[config.mk]
export PLATFORM = ihp-sg13g2
export DESIGN_NAME = execute_stage
export DESIGN_NICKNAME = d
export VERILOG_FILES = /design/src/rtl/execute_stage.sv
export SDC_FILE = /design/constraint.sdc
export NUM_CORES = 1
export LEC_CHECK = 0
export ABC_CLOCK_PERIOD_IN_PS = 4550
export BUFFER_PORTS_ARGS = -buffer_cell sg13g2_buf_4
export CAP_MARGIN = 20
export CORE_UTILIZATION = 45
export CTS_CLUSTER_SIZE = 5
export DETAILED_ROUTE_END_ITERATION = 10
export HOLD_SLACK_MARGIN = 0.03
export PLACE_DENSITY = 0.7
export SLEW_MARGIN = 20
export SYNTH_ARGS = -nofsm -noshare
export SYNTH_HDL_FRONTEND = slang
export SYNTH_SLANG_ARGS = --single-unit
[constraint.sdc]
create_clock -name clk -period 4.55 [get_ports clk]
set_input_delay 0.2275 -clock clk [delete_from_list [all_inputs] [get_ports clk]]
set_output_delay 0.2275 -clock clk [all_outputs]
set_load 0.1 [all_outputs]
[src/rtl/execute_stage.sv]
// rtl/execute_stage.sv - Y86-64 E pipeline register, ALU, condition codes and branch/cmov condition
//
// Purpose:
//   Latches the decode-stage outputs into the E register every cycle (or a NOP
//   bubble when E_bubble is set), computes the ALU result for the instruction
//   held in E, maintains the {ZF,SF,OF} condition-code register and evaluates
//   the jXX/cmovXX condition from it.
//
// Ports:
//   clk, rst_n                   clock, asynchronous active-low reset
//   E_bubble                     load a NOP bubble into E instead of d_*
//   d_stat/icode/ifun            decode status and instruction fields
//   d_valC/valA/valB             decode constant and forwarded operands
//   d_dstE/dstM/srcA/srcB        decode register ids
//   m_stat, W_stat               downstream status, inhibit CC update on exception
//   E_stat/icode/ifun/dstM/srcA/srcB/valA   E register contents
//   e_valE                       ALU result
//   e_dstE                       effective E destination (RNONE for untaken cmov)
//   e_Cnd                        condition result
//   cc                           {ZF,SF,OF} condition-code register

module execute_stage #(
    parameter int         WIDTH    = 64,
    parameter logic [2:0] CC_RESET = 3'b100
) (
    input  logic             clk,
    input  logic             rst_n,
    input  logic             E_bubble,
    input  logic [2:0]       d_stat,
    input  logic [3:0]       d_icode,
    input  logic [3:0]       d_ifun,
    input  logic [WIDTH-1:0] d_valC,
    input  logic [WIDTH-1:0] d_valA,
    input  logic [WIDTH-1:0] d_valB,
    input  logic [3:0]       d_dstE,
    input  logic [3:0]       d_dstM,
    input  logic [3:0]       d_srcA,
    input  logic [3:0]       d_srcB,
    input  logic [2:0]       m_stat,
    input  logic [2:0]       W_stat,
    output logic [2:0]       E_stat,
    output logic [3:0]       E_icode,
    output logic [3:0]       E_ifun,
    output logic [3:0]       E_dstM,
    output logic [3:0]       E_srcA,
    output logic [3:0]       E_srcB,
    output logic [WIDTH-1:0] E_valA,
    output logic [WIDTH-1:0] e_valE,
    output logic [3:0]       e_dstE,
    output logic             e_Cnd,
    output logic [2:0]       cc
);

    localparam logic [3:0] I_NOP    = 4'h1;
    localparam logic [3:0] I_RRMOVQ = 4'h2;
    localparam logic [3:0] I_IRMOVQ = 4'h3;
    localparam logic [3:0] I_RMMOVQ = 4'h4;
    localparam logic [3:0] I_MRMOVQ = 4'h5;
    localparam logic [3:0] I_OPQ    = 4'h6;
    localparam logic [3:0] I_CALL   = 4'h8;
    localparam logic [3:0] I_RET    = 4'h9;
    localparam logic [3:0] I_PUSHQ  = 4'hA;
    localparam logic [3:0] I_POPQ   = 4'hB;

    localparam logic [2:0] S_AOK = 3'd1;
    localparam logic [2:0] S_HLT = 3'd2;
    localparam logic [2:0] S_ADR = 3'd3;
    localparam logic [2:0] S_INS = 3'd4;

    localparam logic [3:0] R_NONE = 4'hF;

    localparam logic [3:0] A_ADD = 4'h0;
    localparam logic [3:0] A_SUB = 4'h1;
    localparam logic [3:0] A_AND = 4'h2;
    localparam logic [3:0] A_XOR = 4'h3;

    localparam logic [WIDTH-1:0] POS8 = WIDTH'(8);
    localparam logic [WIDTH-1:0] NEG8 = ~(WIDTH'(7));

    logic [WIDTH-1:0] E_valB;
    logic [WIDTH-1:0] E_valC;
    logic [3:0]       E_dstE;

    logic [WIDTH-1:0] alu_a;
    logic [WIDTH-1:0] alu_b;
    logic [3:0]       alufun;
    logic [2:0]       flags;
    logic             set_cc;
    logic             zf;
    logic             sf;
    logic             of;

    // Exceptions further down the pipe must not let a younger OPQ alter the CCs.
    assign set_cc = (E_icode == I_OPQ)
                 && !(m_stat == S_ADR || m_stat == S_INS || m_stat == S_HLT)
                 && !(W_stat == S_ADR || W_stat == S_INS || W_stat == S_HLT);

    always_ff @(posedge clk or negedge rst_n) begin
        if (!rst_n) begin
            E_stat  <= S_AOK;
            E_icode <= I_NOP;
            E_ifun  <= 4'h0;
            E_valA  <= '0;
            E_valB  <= '0;
            E_valC  <= '0;
            E_dstE  <= R_NONE;
            E_dstM  <= R_NONE;
            E_srcA  <= R_NONE;
            E_srcB  <= R_NONE;
            cc      <= CC_RESET;
        end else begin
            // flags come from the instruction currently in E, before it is replaced
            if (set_cc) begin
                cc <= flags;
            end
            if (E_bubble) begin
                E_stat  <= S_AOK;
                E_icode <= I_NOP;
                E_ifun  <= 4'h0;
                E_valA  <= '0;
                E_valB  <= '0;
                E_valC  <= '0;
                E_dstE  <= R_NONE;
                E_dstM  <= R_NONE;
                E_srcA  <= R_NONE;
                E_srcB  <= R_NONE;
            end else begin
                E_stat  <= d_stat;
                E_icode <= d_icode;
                E_ifun  <= d_ifun;
                E_valA  <= d_valA;
                E_valB  <= d_valB;
                E_valC  <= d_valC;
                E_dstE  <= d_dstE;
                E_dstM  <= d_dstM;
                E_srcA  <= d_srcA;
                E_srcB  <= d_srcB;
            end
        end
    end

    always_comb begin
        alu_a = '0;
        case (E_icode)
            I_RRMOVQ, I_OPQ:              alu_a = E_valA;
            I_IRMOVQ, I_RMMOVQ, I_MRMOVQ: alu_a = E_valC;
            I_CALL, I_PUSHQ:              alu_a = NEG8;
            I_RET, I_POPQ:                alu_a = POS8;
            default:                      alu_a = '0;
        endcase
    end

    always_comb begin
        alu_b = '0;
        case (E_icode)
            I_RMMOVQ, I_MRMOVQ, I_OPQ, I_CALL, I_PUSHQ, I_RET, I_POPQ: alu_b = E_valB;
            default:                                                   alu_b = '0;
        endcase
    end

    assign alufun = (E_icode == I_OPQ) ? E_ifun : A_ADD;

    always_comb begin
        e_valE = '0;
        of     = 1'b0;
        case (alufun)
            A_ADD: begin
                e_valE = alu_b + alu_a;
                of     = (alu_a[WIDTH-1] == alu_b[WIDTH-1]) && (e_valE[WIDTH-1] != alu_a[WIDTH-1]);
            end
            A_SUB: begin
                e_valE = alu_b - alu_a;
                of     = (alu_a[WIDTH-1] != alu_b[WIDTH-1]) && (e_valE[WIDTH-1] != alu_b[WIDTH-1]);
            end
            A_AND:   e_valE = alu_b & alu_a;
            A_XOR:   e_valE = alu_b ^ alu_a;
            // undefined OPQ function: decode has already flagged it as SINS
            default: e_valE = '0;
        endcase
        flags = {(e_valE == '0), e_valE[WIDTH-1], of};
    end

    // The condition is taken from the CC register, not from this cycle's ALU flags.
    assign zf = cc[2];
    assign sf = cc[1];

    always_comb begin
        e_Cnd = 1'b0;
        case (E_ifun)
            4'h0:    e_Cnd = 1'b1;
            4'h1:    e_Cnd = (sf ^ cc[0]) | zf;
            4'h2:    e_Cnd = sf ^ cc[0];
            4'h3:    e_Cnd = zf;
            4'h4:    e_Cnd = ~zf;
            4'h5:    e_Cnd = ~(sf ^ cc[0]);
            4'h6:    e_Cnd = ~(sf ^ cc[0]) & ~zf;
            default: e_Cnd = 1'b0;
        endcase
    end

    assign e_dstE = (E_icode == I_RRMOVQ && !e_Cnd) ? R_NONE : E_dstE;

endmodule

==> key figures, run 1 <==
Critical path
  • Endpoint type of the worst setup path: output port
  • Destination of the worst register-to-register timing path: cc[2]
  • Required time worst endpoint: 4.32 ns
  • Critical Path Fanout Max: 8
  • Critical Path Stages: 23
  • Start of the worst register-to-register path: E_icode[1]
  • Register-to-register setup slack: 0.21 ns
  • Crit-path max cell delay: 0.24 ns
  • Slowest CP cell: sg13g2_dfrbpq_1
  • Worst path bufs/invs: 6
  • Critical path's top delay family: compound AO/OA/AOI/OAI gates
  • Worst setup path class: reg2out
  • Cells along the critical path: buf_2, nor2b_2, buf_1, a21o_1, a21oi_1, xnor2_1, a221oi_1, a221oi_1, a22oi_1, o21ai_1, buf_4, a22oi_1, a21oi_2, a221oi_1, buf_1, a21oi_2, o21ai_1, a221oi_1, o21ai_1, nand2b_1, nand4_1, buf_2, buf_4
  • Arrival time worst endpoint: 4.17 ns
  • Critical Path Source Type: register
  • Cell depth of the worst flop-to-flop path: 24
  • Top cell by count, worst path: sg13g2_a221oi_1

Global route
  • Number of global-route vias before repair: 29,869
  • Remaining Overflow, GRT: 0
  • Largest net degree at the start of global routing: 9
  • Initial antenna violation count: 0
  • Global router's overall resource usage: 14.9%
  • Global-route wire length before repair: 217,000 um

Layout
  • Synth-to-Final Area Change: 17.8%
  • Layout cell share with drive strength beyond 1: 14.4%
  • Post-layout nets: 4,660
  • Filler cell count in the final layout: 6,016
  • Number of non-filler instances in the completed layout: 4,434
  • Number of antenna diodes: 0
  • Post-route cell area: 54,900 um2

Synthesis
  • Multiplexer share of the synthesized area: 1.48%
  • Net Count, Synth: 4,067
  • Post-Synthesis Mean Instance Area: 12.1 um2
  • Cell taking the most area after synthesis: sg13g2_dfrbpq_1
  • Synth cell types: 40
  • Fraction of the mapped netlist area in simple logic gates: 34.6%
  • Xor and xnor fraction of the mapped netlist area: 3.58%
  • Flop and latch count out of synthesis: 222
  • Cells after Synth: 3,839
  • Post-synthesis sequential area ratio: 23.3%
  • Largest family of logic cells by synthesized area: simple AND/OR/NAND/NOR gates
  • Predominant post-synthesis flop cell: sg13g2_dfrbpq_1
  • Compound-gate portion of the synthesized area: 23.7%
  • Main area contributors after synthesis: sg13g2_dfrbpq_1 (23%), sg13g2_o21ai_1 (6.7%), sg13g2_nor2_1 (5.6%)
  • Synth top area share: 23.3%
  • Post-Synthesis Cell Area: 46,600 um2
  • Yosys warns: 1

Power and ir drop
  • Reported leakage power: 3280 nW
  • Total power per unit cell area: 137 nW/um2
  • Overall Power: 7.51 mW
  • Peak supply drop: 9.49 mV

Timing
  • Final TNS setup: 0 ns
  • Peak Freq: 0.227 GHz
  • Min Hold Slack: 0.0935 ns
  • Number of max-fanout violations in the final report: 0
  • Final number of max-transition violations: 0
  • RSZ-0062 raised after global routing: true
  • Actual slew at the worst max-slew pin: 0.621 ns
  • Max-slew headroom at the worst pin: 75.2%
  • Fraction of the cycle the final worst path needs: 96.7%
  • Layout Skew: 0.0153 ns
  • Final number of hold-violating endpoints: 0
  • Final setup fails: 0
  • Minimum clock period: 4.40 ns

Floorplan
  • Floorplan die width: 357 um
  • Core Box Area: 102,000 um2
  • DIE HEIGHT: 357 um
  • Die outline area: 127,000 um2
  • Ports placed on the boundary: 387
  • Total number of tap cells: 0
  • Number of standard-cell rows in the floorplan: 84
  • Initial standard-cell utilization of the core: 45.7%

Clock network
  • Clock tree from TritonCTS: built
  • Sink Count: 222
  • Clock H-tree levels: 3
  • Longest Clk Path Bufs: 3
  • Clock buffer count from CTS: 54
  • Clock slew seen by the registers of the worst setup and hold paths: 0.02 ns
  • Root cell of the clock tree: sg13g2_buf_16
  • Worst skew pair latency: 0.28 ns

Placed design
  • Gp weighted congestion: 0.634
  • Number of input and output port buffers inserted: 386
  • Half-perimeter wire length after placement: 127,000 um
  • Placed instance area: 50,000 um2
  • Number of placed instances with taps included: 4,165

Drt
  • Drc violations: 0
  • Routed length per instance: 34.5 um
  • Final WL: 153,000 um
  • Via count of the routed design: 30,441
  • Vias per cell: 6.87
  • Final antenna-violating net count: 0
  • Number of DRC violations after detailed-routing iteration 0: 2,326
  • Number of iterations in the first detailed-routing pass: 5

Flow run
  • Max-capacitance violation count: 0

Status
  • Outcome: finished, final reports clean

Hold path
  • Hold Path End: E_valB[4]
  • Path class of the lowest-slack min-delay path: in2reg
  • Worst Hold Depth: 2
  • Hold Crit Start: d_valB[4]
[cell families (layout without fill, tap and decap cells)]
kind of cell	count (synthesis)	in the layout
compound gates	1043	1043
xor+xnor	115	115
buf+inv	629	1224
flops	222	222
mux	38	38
simple gates	1792	1792
[through the flow]
stage	setup WS, ns	utilization, %
floorplan	0.0157	-
global route	-0.0810	53.8
CTS	0.00744	52.2
finish	0.150	53.8
global placement	0.149	48.9
detailed placement	0.125	48.9
[metal layers]
layer   vias up  GRT usage (%)  share of wire (%)  wire [um]
Metal5        -          0.458                1.3       1940
Metal4      125          0.546                6.4       9710
Metal3     1474           30.5                 55      84000
Metal2    14181           27.3                 37      57200
Metal1    14661              -                  -          -
[worst max-delay path by stage]
stage	start	to	slack (ns)
after floorplan	E_icode[2]	cc[2]	0.02
after global placement	E_icode[2]	cc[2]	0.15
after detailed placement	E_icode[2]	e_valE[63]	0.12
after CTS	E_icode[3]	e_valE[63]	0.007
after global routing	E_icode[1]	cc[2]	-0.08
final	E_icode[1]	e_valE[63]	0.15
[timing repair]
item                                    CTS  global route
setup buffers                            14           147
pin swaps                                 4            86
endpoints found under the setup margin    2            21
gates resized for setup                   1            68
endpoints found under the hold margin    36            14
hold buffers                             36            14
[layout make-up]
cell class / count / area, um2 / share of cell area, %
timing repair buffer: 1031 / 10900 / 19.9
clock buffer: 58 / 2610 / 4.75
inverter: 135 / 748 / 1.36
multi-input combinational: 2988 / 29700 / 54.1
sequential: 222 / 10900 / 19.8
[flip-flops by register name (all words and copies together) (netlist names)]
register	flops
E_valA	64
E_valB	64
E_valC	64
E_dstE	4
E_dstM	4
E_icode	4
E_ifun	4
E_srcA	4
E_srcB	4
E_stat	3
cc	3
[synth_stat cells, drive strengths merged (106+ instances only)]
cell / instances
nor3: 131
a221oi: 158
inv: 135
dfrbpq: 222
a21oi: 312
nand2: 345
a22oi: 123
nor2: 370
o21ai: 344
buf: 494
nor2b: 276
a21o: 106
nand3: 170
[cells in the final DEF, fill, tap and decap left out, types with 38 or more instances in the layout]
cell type	instances
sg13g2_and2_1	75
sg13g2_buf_4	392
sg13g2_nand2b_1	71
sg13g2_nand3_1	170
sg13g2_dfrbpq_1	220
sg13g2_a221oi_1	158
sg13g2_dlygate4sd3_1	50
sg13g2_buf_2	83
sg13g2_a21oi_1	276
sg13g2_nor2_1	355
sg13g2_nor3_1	118
sg13g2_a22oi_1	123
sg13g2_nand3b_1	63
sg13g2_buf_16	57
sg13g2_nor4_1	51
sg13g2_inv_1	132
sg13g2_xnor2_1	93
sg13g2_nand2_1	332
sg13g2_nand4_1	60
sg13g2_or2_1	54
sg13g2_o21ai_1	344
sg13g2_a21o_1	104
sg13g2_mux2_1	38
sg13g2_buf_1	505
sg13g2_nor2b_1	273
[power breakdown]
group,switching (mW),internal (mW)
Clock,0.722,1.83
Sequential,0.0717,2.74
Combinational,1.39,0.743
[worst reg2reg max path, stage delays in order (launching register included)]
cell and delay (ns):
sg13g2_dfrbpq_1 0.24, sg13g2_buf_2 0.16, sg13g2_buf_1 0.15, sg13g2_and2_1 0.19
sg13g2_buf_2 0.15, sg13g2_buf_2 0.16, sg13g2_buf_1 0.14, sg13g2_a221oi_1 0.09
sg13g2_o21ai_1 0.15, sg13g2_buf_1 0.13, sg13g2_a21oi_1 0.07, sg13g2_o21ai_1 0.21
sg13g2_a21oi_1 0.21, sg13g2_a22oi_1 0.25, sg13g2_o21ai_1 0.09, sg13g2_a21oi_1 0.20
sg13g2_mux2_1 0.16, sg13g2_nand4_1 0.20, sg13g2_nor4_2 0.18, sg13g2_nand4_1 0.28
sg13g2_nor4_2 0.14, sg13g2_nand4_1 0.13, sg13g2_or4_1 0.29, sg13g2_nor4_2 0.15
sg13g2_a21oi_1 0.08
(Power assumes the default switching activity.)
==> inputs of run 2 (changes only) <==
==> constraint.sdc (replaced) <==
create_clock -name clk -period 4.55 [get_ports clk]
set_input_delay 0.455 -clock clk [delete_from_list [all_inputs] [get_ports clk]]
set_output_delay 0.455 -clock clk [all_outputs]
set_load 0.1 [all_outputs]
==> run 2 against run 1 <==
Sequential power is essentially flat; die area unchanged; flip-flop and latch count stayed put; clock skew is 0.0018 ns lower; global-route usage down 0.070 points; critical path type unchanged.
==> key figures, run 2 (same netlist as run 1, synthesis figures left out) <==
Layout
  • Post-layout nets: 4,663 (was 4,660)
  • Synth-to-Final Area Change: 17.8% (about the same)
  • Highest-count cells in the layout ignoring fill and taps: sg13g2_buf_1 (527), sg13g2_buf_4 (397), sg13g2_nor2_1 (352), sg13g2_o21ai_1 (344), sg13g2_nand2_1 (334) (was sg13g2_buf_1 (505), sg13g2_buf_4 (392), sg13g2_nor2_1 (355), sg13g2_o21ai_1 (344), sg13g2_nand2_1 (332))
  • Utilization after layout: 53.8% (about the same)
  • Layout cell share with drive strength beyond 1: 15.7% (was 14.4%)
  • Number of non-filler instances in the completed layout: 4,437 (was 4,434)
  • Biggest regs: E_valA (64), E_valB (64), E_valC (64) (unchanged)
  • Filler cell count in the final layout: 6,043 (was 6,016)
  • Number of antenna diodes: 0 (unchanged)
  • Most common cell after layout, fill and taps aside: sg13g2_buf_1 (unchanged)
  • Post-route cell area: 54,900 um2 (about the same)

Global route
  • Remaining Overflow, GRT: 0 (unchanged)
  • Global router's overall resource usage: 14.8% (was 14.9%)
  • Number of global-route vias before repair: 29,701 (was 29,869)
  • Largest net degree at the start of global routing: 9 (unchanged)
  • Initial antenna violation count: 0 (unchanged)
  • Global-route wire length before repair: 216,000 um (was 217,000 um)

Timing
  • Layout Skew: 0.0136 ns (was 0.0153 ns)
  • Max-slew headroom at the worst pin: 79.0% (was 75.2%)
  • Final setup fails: 0 (unchanged)
  • Final number of hold-violating endpoints: 0 (unchanged)
  • Final worst setup slack: 0.128 ns (was 0.150 ns)
  • Peak Freq: 0.226 GHz (was 0.227 GHz)
  • Number of max-fanout violations in the final report: 0 (unchanged)
  • Minimum clock period: 4.42 ns (was 4.40 ns)
  • Fraction of the cycle the final worst path needs: 97.2% (was 96.7%)
  • Final number of max-transition violations: 0 (unchanged)
  • RSZ-0062 raised after global routing: true (unchanged)
  • Actual slew at the worst max-slew pin: 0.526 ns (was 0.621 ns)

Critical path
  • Critical Path Fanout Max: 8 (unchanged)
  • Slowest CP cell: sg13g2_a221oi_1 (was sg13g2_dfrbpq_1)
  • Register-to-register setup slack: 0.28 ns (was 0.21 ns)
  • Endpoint type of the worst setup path: output port (unchanged)
  • Critical Path Source Type: register (unchanged)
  • Top cell by count, worst path: sg13g2_o21ai_1 (was sg13g2_a221oi_1)
  • Cell depth of the worst flop-to-flop path: 23 (was 24)
  • Worst setup path class: reg2out (unchanged)
  • Arrival time worst endpoint: 3.97 ns (was 4.17 ns)
  • Required time worst endpoint: 4.09 ns (was 4.32 ns)
  • Cells along the critical path: buf_2, xor2_1, nand2_2, buf_1, buf_1, nor2_2, nand2_1, a221oi_1, o21ai_1, a21oi_2, buf_2, nand3_1, a21oi_2, o21ai_1, a21oi_1, o21ai_1, a221oi_1, o21ai_1, a221oi_1, buf_1, inv_1, buf_4 (was buf_2, nor2b_2, buf_1, a21o_1, a21oi_1, xnor2_1, a221oi_1, a221oi_1, a22oi_1, o21ai_1, buf_4, a22oi_1, a21oi_2, a221oi_1, buf_1, a21oi_2, o21ai_1, a221oi_1, o21ai_1, nand2b_1, nand4_1, buf_2, buf_4)
  • Start of the worst register-to-register path: E_icode[3] (was E_icode[1])
  • Crit-path max cell delay: 0.25 ns (was 0.24 ns)
  • Destination of the worst register-to-register timing path: cc[2] (unchanged)

Drt
  • Sum of Metal4 wire segment lengths after detailed routing: 10,200 um (was 9710 um)
  • Drc violations: 0 (unchanged)
  • Metal3 WL post-DR: 83,300 um (was 84,000 um)
  • Via count of the routed design: 30,660 (was 30,441)
  • Wire length on Metal2: 56,200 um (was 57,200 um)
  • Number of DRC violations after detailed-routing iteration 0: 2,704 (was 2,326)
  • Routed length per instance: 34.2 um (was 34.5 um)
  • Number of iterations in the first detailed-routing pass: 5 (unchanged)
  • Vias per cell: 6.91 (was 6.87)
  • Final WL: 152,000 um (was 153,000 um)
  • Final antenna-violating net count: 0 (unchanged)

Floorplan
  • Number of standard-cell rows in the floorplan: 84 (unchanged)
  • Floorplan die width: 357 um (unchanged)
  • Core Box Area: 102,000 um2 (unchanged)
  • Ports placed on the boundary: 387 (unchanged)
  • DIE HEIGHT: 357 um (unchanged)
  • Initial standard-cell utilization of the core: 45.7% (unchanged)
  • Die outline area: 127,000 um2 (unchanged)
  • Total number of tap cells: 0 (unchanged)

Placed design
  • Gp weighted congestion: 0.641 (was 0.634)
  • Number of input and output port buffers inserted: 386 (unchanged)
  • Place WS: -0.0257 ns (was 0.125 ns)
  • Placed instance area: 50,300 um2 (was 50,000 um2)
  • Half-perimeter wire length after placement: 127,000 um (about the same)
  • Number of placed instances with taps included: 4,196 (was 4,165)

Power and ir drop
  • Peak supply drop: 2.42 mV (was 9.49 mV)
  • Reported leakage power: 3270 nW (was 3280 nW)
  • Total power per unit cell area: 137 nW/um2 (about the same)

Hold path
  • Path class of the lowest-slack min-delay path: in2reg (unchanged)
  • Worst Hold Depth: 2 (unchanged)
  • Hold Path End: E_dstM[1] (was E_valB[4])
  • Hold Crit Start: d_dstM[1] (was d_valB[4])

Clock network
  • Worst skew pair latency: 0.28 ns (about the same)
  • Clock buffer count from CTS: 54 (unchanged)
  • Root cell of the clock tree: sg13g2_buf_16 (unchanged)
  • Clock H-tree levels: 3 (unchanged)
  • Longest Clk Path Bufs: 3 (unchanged)
  • Sink Count: 222 (unchanged)
  • Clock tree from TritonCTS: built (unchanged)
  • Clock slew seen by the registers of the worst setup and hold paths: 0.02 ns (about the same)

Flow run
  • Max-capacitance violation count: 0 (unchanged)

Status
  • Outcome: finished, final reports clean (unchanged)
## run 2: cell count changes in the layout (fill, tap and decap cells not counted), sizes merged
cell	previous run	this run
dlygate4sd3	50	0
buf	1039	1092
## run 2: how the worst max path moves through the flow
stage,startpoint,end,slack [ns],cells after the start
4_1_cts,E_icode[1],e_valE[63],0.02,25
6_report,E_icode[3],e_valE[45],0.13,22
3_3_place_gp,E_icode[3],cc[2],0.13,20
2_1_floorplan,E_icode[2],cc[2],0.02,25
5_1_grt,E_icode[1],e_valE[63],-0.11,25
3_5_place_dp,E_icode[1],cc[2],-0.03,25
## run 2: where the power goes
part	switching [mW]	total, mW	internal [mW]
registers	0.0734	2.82	2.74
logic	1.40	2.14	0.747
clock network	0.721	2.55	1.83
total	2.19	7.51	5.32
## run 2: routing by layer
layer,share of wire [%],global-route usage (%),vias up
Metal3,55,30.3,1604
Metal5,1.5,0.463,-
Metal2,37,27.2,14221
Metal1,-,-,14676
Metal4,6.7,0.675,159
## run 2: final cells by class
class	instances	area, um2	area share (%)
clock buffer	58	2610	4.75
inverter	135	748	1.36
multi-input combinational	2988	29800	54.4
sequential	222	10900	19.8
timing repair buffer	1034	10800	19.7
## run 2: critical path, delay by kind of cell (launching register included)
kind | cells | cell delay [ns]
compound gates | 10 | 1.67
buf+inv | 7 | 1.03
simple gates | 4 | 0.52
flops | 1 | 0.24
xor+xnor | 1 | 0.21
## run 2: per-stage QoR
step	power [mW]	TNS, ns	hold slack [ns]
floorplan	4.26	0	0.302
global placement	4.82	0	0.318
detailed placement	4.83	-0.0257	0.321
CTS	7.40	0	0.229
global route	7.73	-0.214	0.225
finish	7.51	0	0.301
## run 2: timing repair
item                                    4_1_cts  5_1_grt
pin swaps                                    17       92
resized for setup                            10      102
endpoints found under the setup margin        8       29
setup buffers                                19      165
hold buffers                                  0        0
==> inputs of run 3 (changes only) <==
ABC_AREA = 1   (was default)
PLACE_DENSITY = 0.74   (was 0.7)
==> run 3 against run 2 <==
Synthesized cell count fell by 39%; flip-flop and latch count did not move; critical endpoint is now e_valE[63]; critical path depth rose by 32; clock power fell by 6%; sequential power fell by 2%; fmax fell by 1.7%; final cell count fell by 33%; total power fell by 13%.
==> key figures, run 3 <==
Critical path
  • Arrival time worst endpoint: 4.04 ns (was 3.97 ns)
  • Critical Path Fanout Max: 7 (was 8)
  • Slowest CP cell: sg13g2_dfrbpq_2 (was sg13g2_a221oi_1)
  • Worst setup path class: reg2out (unchanged)
  • Crit-path max cell delay: 0.21 ns (was 0.25 ns)
  • Required time worst endpoint: 4.09 ns (about the same)
  • Critical Path Source Type: register (unchanged)
  • Cell depth of the worst flop-to-flop path: 64 (was 23)
  • Start of the worst register-to-register path: E_icode[0] (was E_icode[3])
  • Top cell by count, worst path: sg13g2_nand2_2 (was sg13g2_o21ai_1)
  • Endpoint type of the worst setup path: output port (unchanged)
  • Register-to-register setup slack: 0.07 ns (was 0.28 ns)
  • Destination of the worst register-to-register timing path: cc[1] (was cc[2])

Timing
  • Max-slew headroom at the worst pin: 77.6% (was 79.0%)
  • Minimum clock period: 4.50 ns (was 4.42 ns)
  • Fraction of the cycle the final worst path needs: 98.9% (was 97.2%)
  • Final TNS setup: 0 ns (unchanged)
  • Number of max-fanout violations in the final report: 0 (unchanged)
  • Peak Freq: 0.222 GHz (was 0.226 GHz)
  • Final number of hold-violating endpoints: 0 (unchanged)
  • RSZ-0062 raised after global routing: true (unchanged)
  • Actual slew at the worst max-slew pin: 0.561 ns (was 0.526 ns)
  • Final setup fails: 0 (unchanged)
  • Final number of max-transition violations: 0 (unchanged)
  • Layout Skew: 0.00690 ns (was 0.0136 ns)

Clock network
  • Clock tree from TritonCTS: built (unchanged)
  • Root cell of the clock tree: sg13g2_buf_8 (was sg13g2_buf_16)
  • Clock H-tree levels: 3 (unchanged)
  • Sink Count: 222 (unchanged)
  • Clock slew seen by the registers of the worst setup and hold paths: 0.02 ns (about the same)
  • Number of hold buffers added after CTS: 0 (unchanged)
  • Clock buffer count from CTS: 54 (unchanged)
  • Worst skew pair latency: 0.32 ns (was 0.28 ns)
  • Longest Clk Path Bufs: 3 (unchanged)

Layout
  • Biggest regs: E_valA (64), E_valB (64), E_valC (64) (unchanged)
  • Most common cell after layout, fill and taps aside: sg13g2_buf_4 (was sg13g2_buf_1)
  • Post-layout nets: 3,211 (was 4,663)
  • Filler cell count in the final layout: 3,501 (was 6,043)
  • Highest-count cells in the layout ignoring fill and taps: sg13g2_buf_4 (382), sg13g2_buf_1 (298), sg13g2_nor2b_1 (266), sg13g2_inv_1 (260), sg13g2_a21oi_1 (223) (was sg13g2_buf_1 (527), sg13g2_buf_4 (397), sg13g2_nor2_1 (352), sg13g2_o21ai_1 (344), sg13g2_nand2_1 (334))
  • Number of antenna diodes: 0 (unchanged)
  • Synth-to-Final Area Change: 31.7% (was 17.8%)
  • Layout cell share with drive strength beyond 1: 26.0% (was 15.7%)

Floorplan
  • Number of standard-cell rows in the floorplan: 67 (was 84)
  • Total number of tap cells: 0 (unchanged)
  • Initial standard-cell utilization of the core: 45.8% (was 45.7%)
  • DIE HEIGHT: 292 um (was 357 um)
  • Core Box Area: 65,000 um2 (was 102,000 um2)
  • Ports placed on the boundary: 387 (unchanged)
  • Die outline area: 85,400 um2 (was 127,000 um2)
  • Floorplan die width: 292 um (was 357 um)

Synthesis
  • Predominant post-synthesis flop cell: sg13g2_dfrbpq_1 (unchanged)
  • Synth top area share: 36.5% (was 23.3%)
  • Flop and latch count out of synthesis: 222 (unchanged)
  • List of most frequent post-synthesis cells: sg13g2_nor2b_1 (273), sg13g2_inv_1 (263), sg13g2_a21oi_1 (227) (was sg13g2_nor2_1 (362), sg13g2_o21ai_1 (344), sg13g2_nand2_1 (335))
  • Main area contributors after synthesis: sg13g2_dfrbpq_1 (37%), sg13g2_nor2b_1 (8.3%), sg13g2_a21oi_1 (6.9%) (was sg13g2_dfrbpq_1 (23%), sg13g2_o21ai_1 (6.7%), sg13g2_nor2_1 (5.6%))
  • Post-Synthesis Mean Instance Area: 12.7 um2 (was 12.1 um2)
  • Yosys warns: 1 (unchanged)
  • Cell with the most instances after synthesis: sg13g2_nor2b_1 (was sg13g2_nor2_1)
  • Post-Synthesis Cell Area: 29,800 um2 (was 46,600 um2)
  • Synth cell types: 36 (was 40)
  • Cells after Synth: 2,342 (was 3,839)
  • Post-synthesis sequential area ratio: 36.5% (was 23.3%)
  • Net Count, Synth: 2,570 (was 4,067)
  • Cell taking the most area after synthesis: sg13g2_dfrbpq_1 (unchanged)

Global route
  • Global router's overall resource usage: 12.6% (was 14.8%)
  • Routing usage on Metal3: 20.7% (was 30.3%)
  • Metal2 usage: 30.1% (was 27.2%)
  • Remaining Overflow, GRT: 0 (unchanged)
  • Global-route wire length before repair: 126,000 um (was 216,000 um)
  • Largest net degree at the start of global routing: 9 (unchanged)
  • Number of global-route vias before repair: 17,478 (was 29,701)
  • Metal4 track demand over resource in global routing: 0.376% (was 0.675%)
  • GRT Max-Usage Layer: Metal2 (was Metal3)
  • Initial antenna violation count: 0 (unchanged)

Hold path
  • Hold Path End: E_dstM[2] (was E_dstM[1])
  • Hold Crit Start: d_dstM[2] (was d_dstM[1])
  • Worst Hold Depth: 2 (unchanged)
  • Path class of the lowest-slack min-delay path: in2reg (unchanged)

Power and ir drop
  • Total power per unit cell area: 167 nW/um2 (was 137 nW/um2)
  • Overall Power: 6.55 mW (was 7.51 mW)
  • Peak supply drop: 5.17 mV (was 2.42 mV)
  • Reported leakage power: 1920 nW (was 3270 nW)

Drt
  • Vias per cell: 6.16 (was 6.91)
  • Sum of Metal4 wire segment lengths after detailed routing: 5040 um (was 10,200 um)
  • Wire length on Metal2: 41,900 um (was 56,200 um)
  • Via count of the routed design: 18,375 (was 30,660)
  • Routed length per instance: 28.8 um (was 34.2 um)
  • Drc violations: 0 (unchanged)
  • Number of iterations in the first detailed-routing pass: 5 (unchanged)
  • Final WL: 85,900 um (was 152,000 um)
  • Number of DRC violations after detailed-routing iteration 0: 1,423 (was 2,704)
  • Metal3 WL post-DR: 39,000 um (was 83,300 um)
  • Final antenna-violating net count: 0 (unchanged)

Placed design
  • Gp weighted congestion: 0.627 (was 0.641)
  • Number of input and output port buffers inserted: 386 (unchanged)
  • Half-perimeter wire length after placement: 70,300 um (was 127,000 um)

Status
  • Outcome: finished, final reports clean (unchanged)

Flow run
  • Max-capacitance violation count: 0 (unchanged)
## run 3: routing by layer
metal	up-vias	share of wire, %
Metal3	801	45
Metal4	8	5.9
Metal2	8465	49
Metal5	-	0.040
Metal1	9101	-
## run 3: stage by stage
stage          hold WS, ns  setup WS (ns)  instance area [um2]  utilization, %  instances
2_1_floorplan        0.476        0.00230                29800               -       2342
4_1_cts              0.210        0.00938                37800            58.2       2850
3_5_place_dp         0.343        -0.0173                35300            54.2       2779
3_3_place_gp         0.345          0.122                35300            54.2       2779
6_report             0.258         0.0522                39200            60.3       2985
5_1_grt              0.205         -0.212                39200            60.3       2985
## run 3: worst max-delay path by stage
stage,from,end,slack [ns],cells after the start
after detailed placement,E_icode[2],e_valE[63],-0.02,42
after global placement,E_icode[2],e_valE[63],0.12,42
final,E_icode[0],e_valE[63],0.05,54
after floorplan,E_icode[3],cc[2],0.002,47
after global routing,E_icode[0],e_valE[60],-0.21,51
after CTS,E_icode[2],e_valE[63],0.009,55
## run 3: layout make-up
class,instances,area [um2],share of cell area (%)
Clock buffer,58,2410,6.15
Inverter,297,1770,4.50
Multi-Input combinational cell,1702,16000,40.7
Sequential cell,222,10900,27.7
Timing Repair Buffer,706,8200,20.9
## run 3: critical path: cells and delay by family (launching register included)
family | cells | cell delay, ns
simple gates | 49 | 3.02
compound gates | 1 | 0.07
flops | 1 | 0.21
buf+inv | 3 | 0.29
xor+xnor | 1 | 0.15
## run 3: report_power, final
part | internal, mW | switching, mW | total [mW]
Sequential | 2.74 | 0.0302 | 2.77
Clock | 1.68 | 0.712 | 2.39
Combinational | 0.484 | 0.902 | 1.39
Total | 4.90 | 1.64 | 6.55
## run 3: timing repair
action,4_1_cts,5_1_grt
resized for setup,16,64
setup buffers,13,135
pin swaps,8,32
setup endpoints to repair,13,18
gates cloned,0,0
## run 3: kinds of logic (layout without fill, tap and decap cells)
logic type             after synthesis  count (layout)  share of synthesized area, %
flip-flops                         222             222                          36.5
XOR/XNOR                             9               9                         0.439
AND/OR/NAND/NOR                   1197            1197                          35.8
buffers and inverters              418            1061                          10.5
multiplexers                         2               2                         0.122
AO/OA/AOI/OAI                      494             494                          16.6
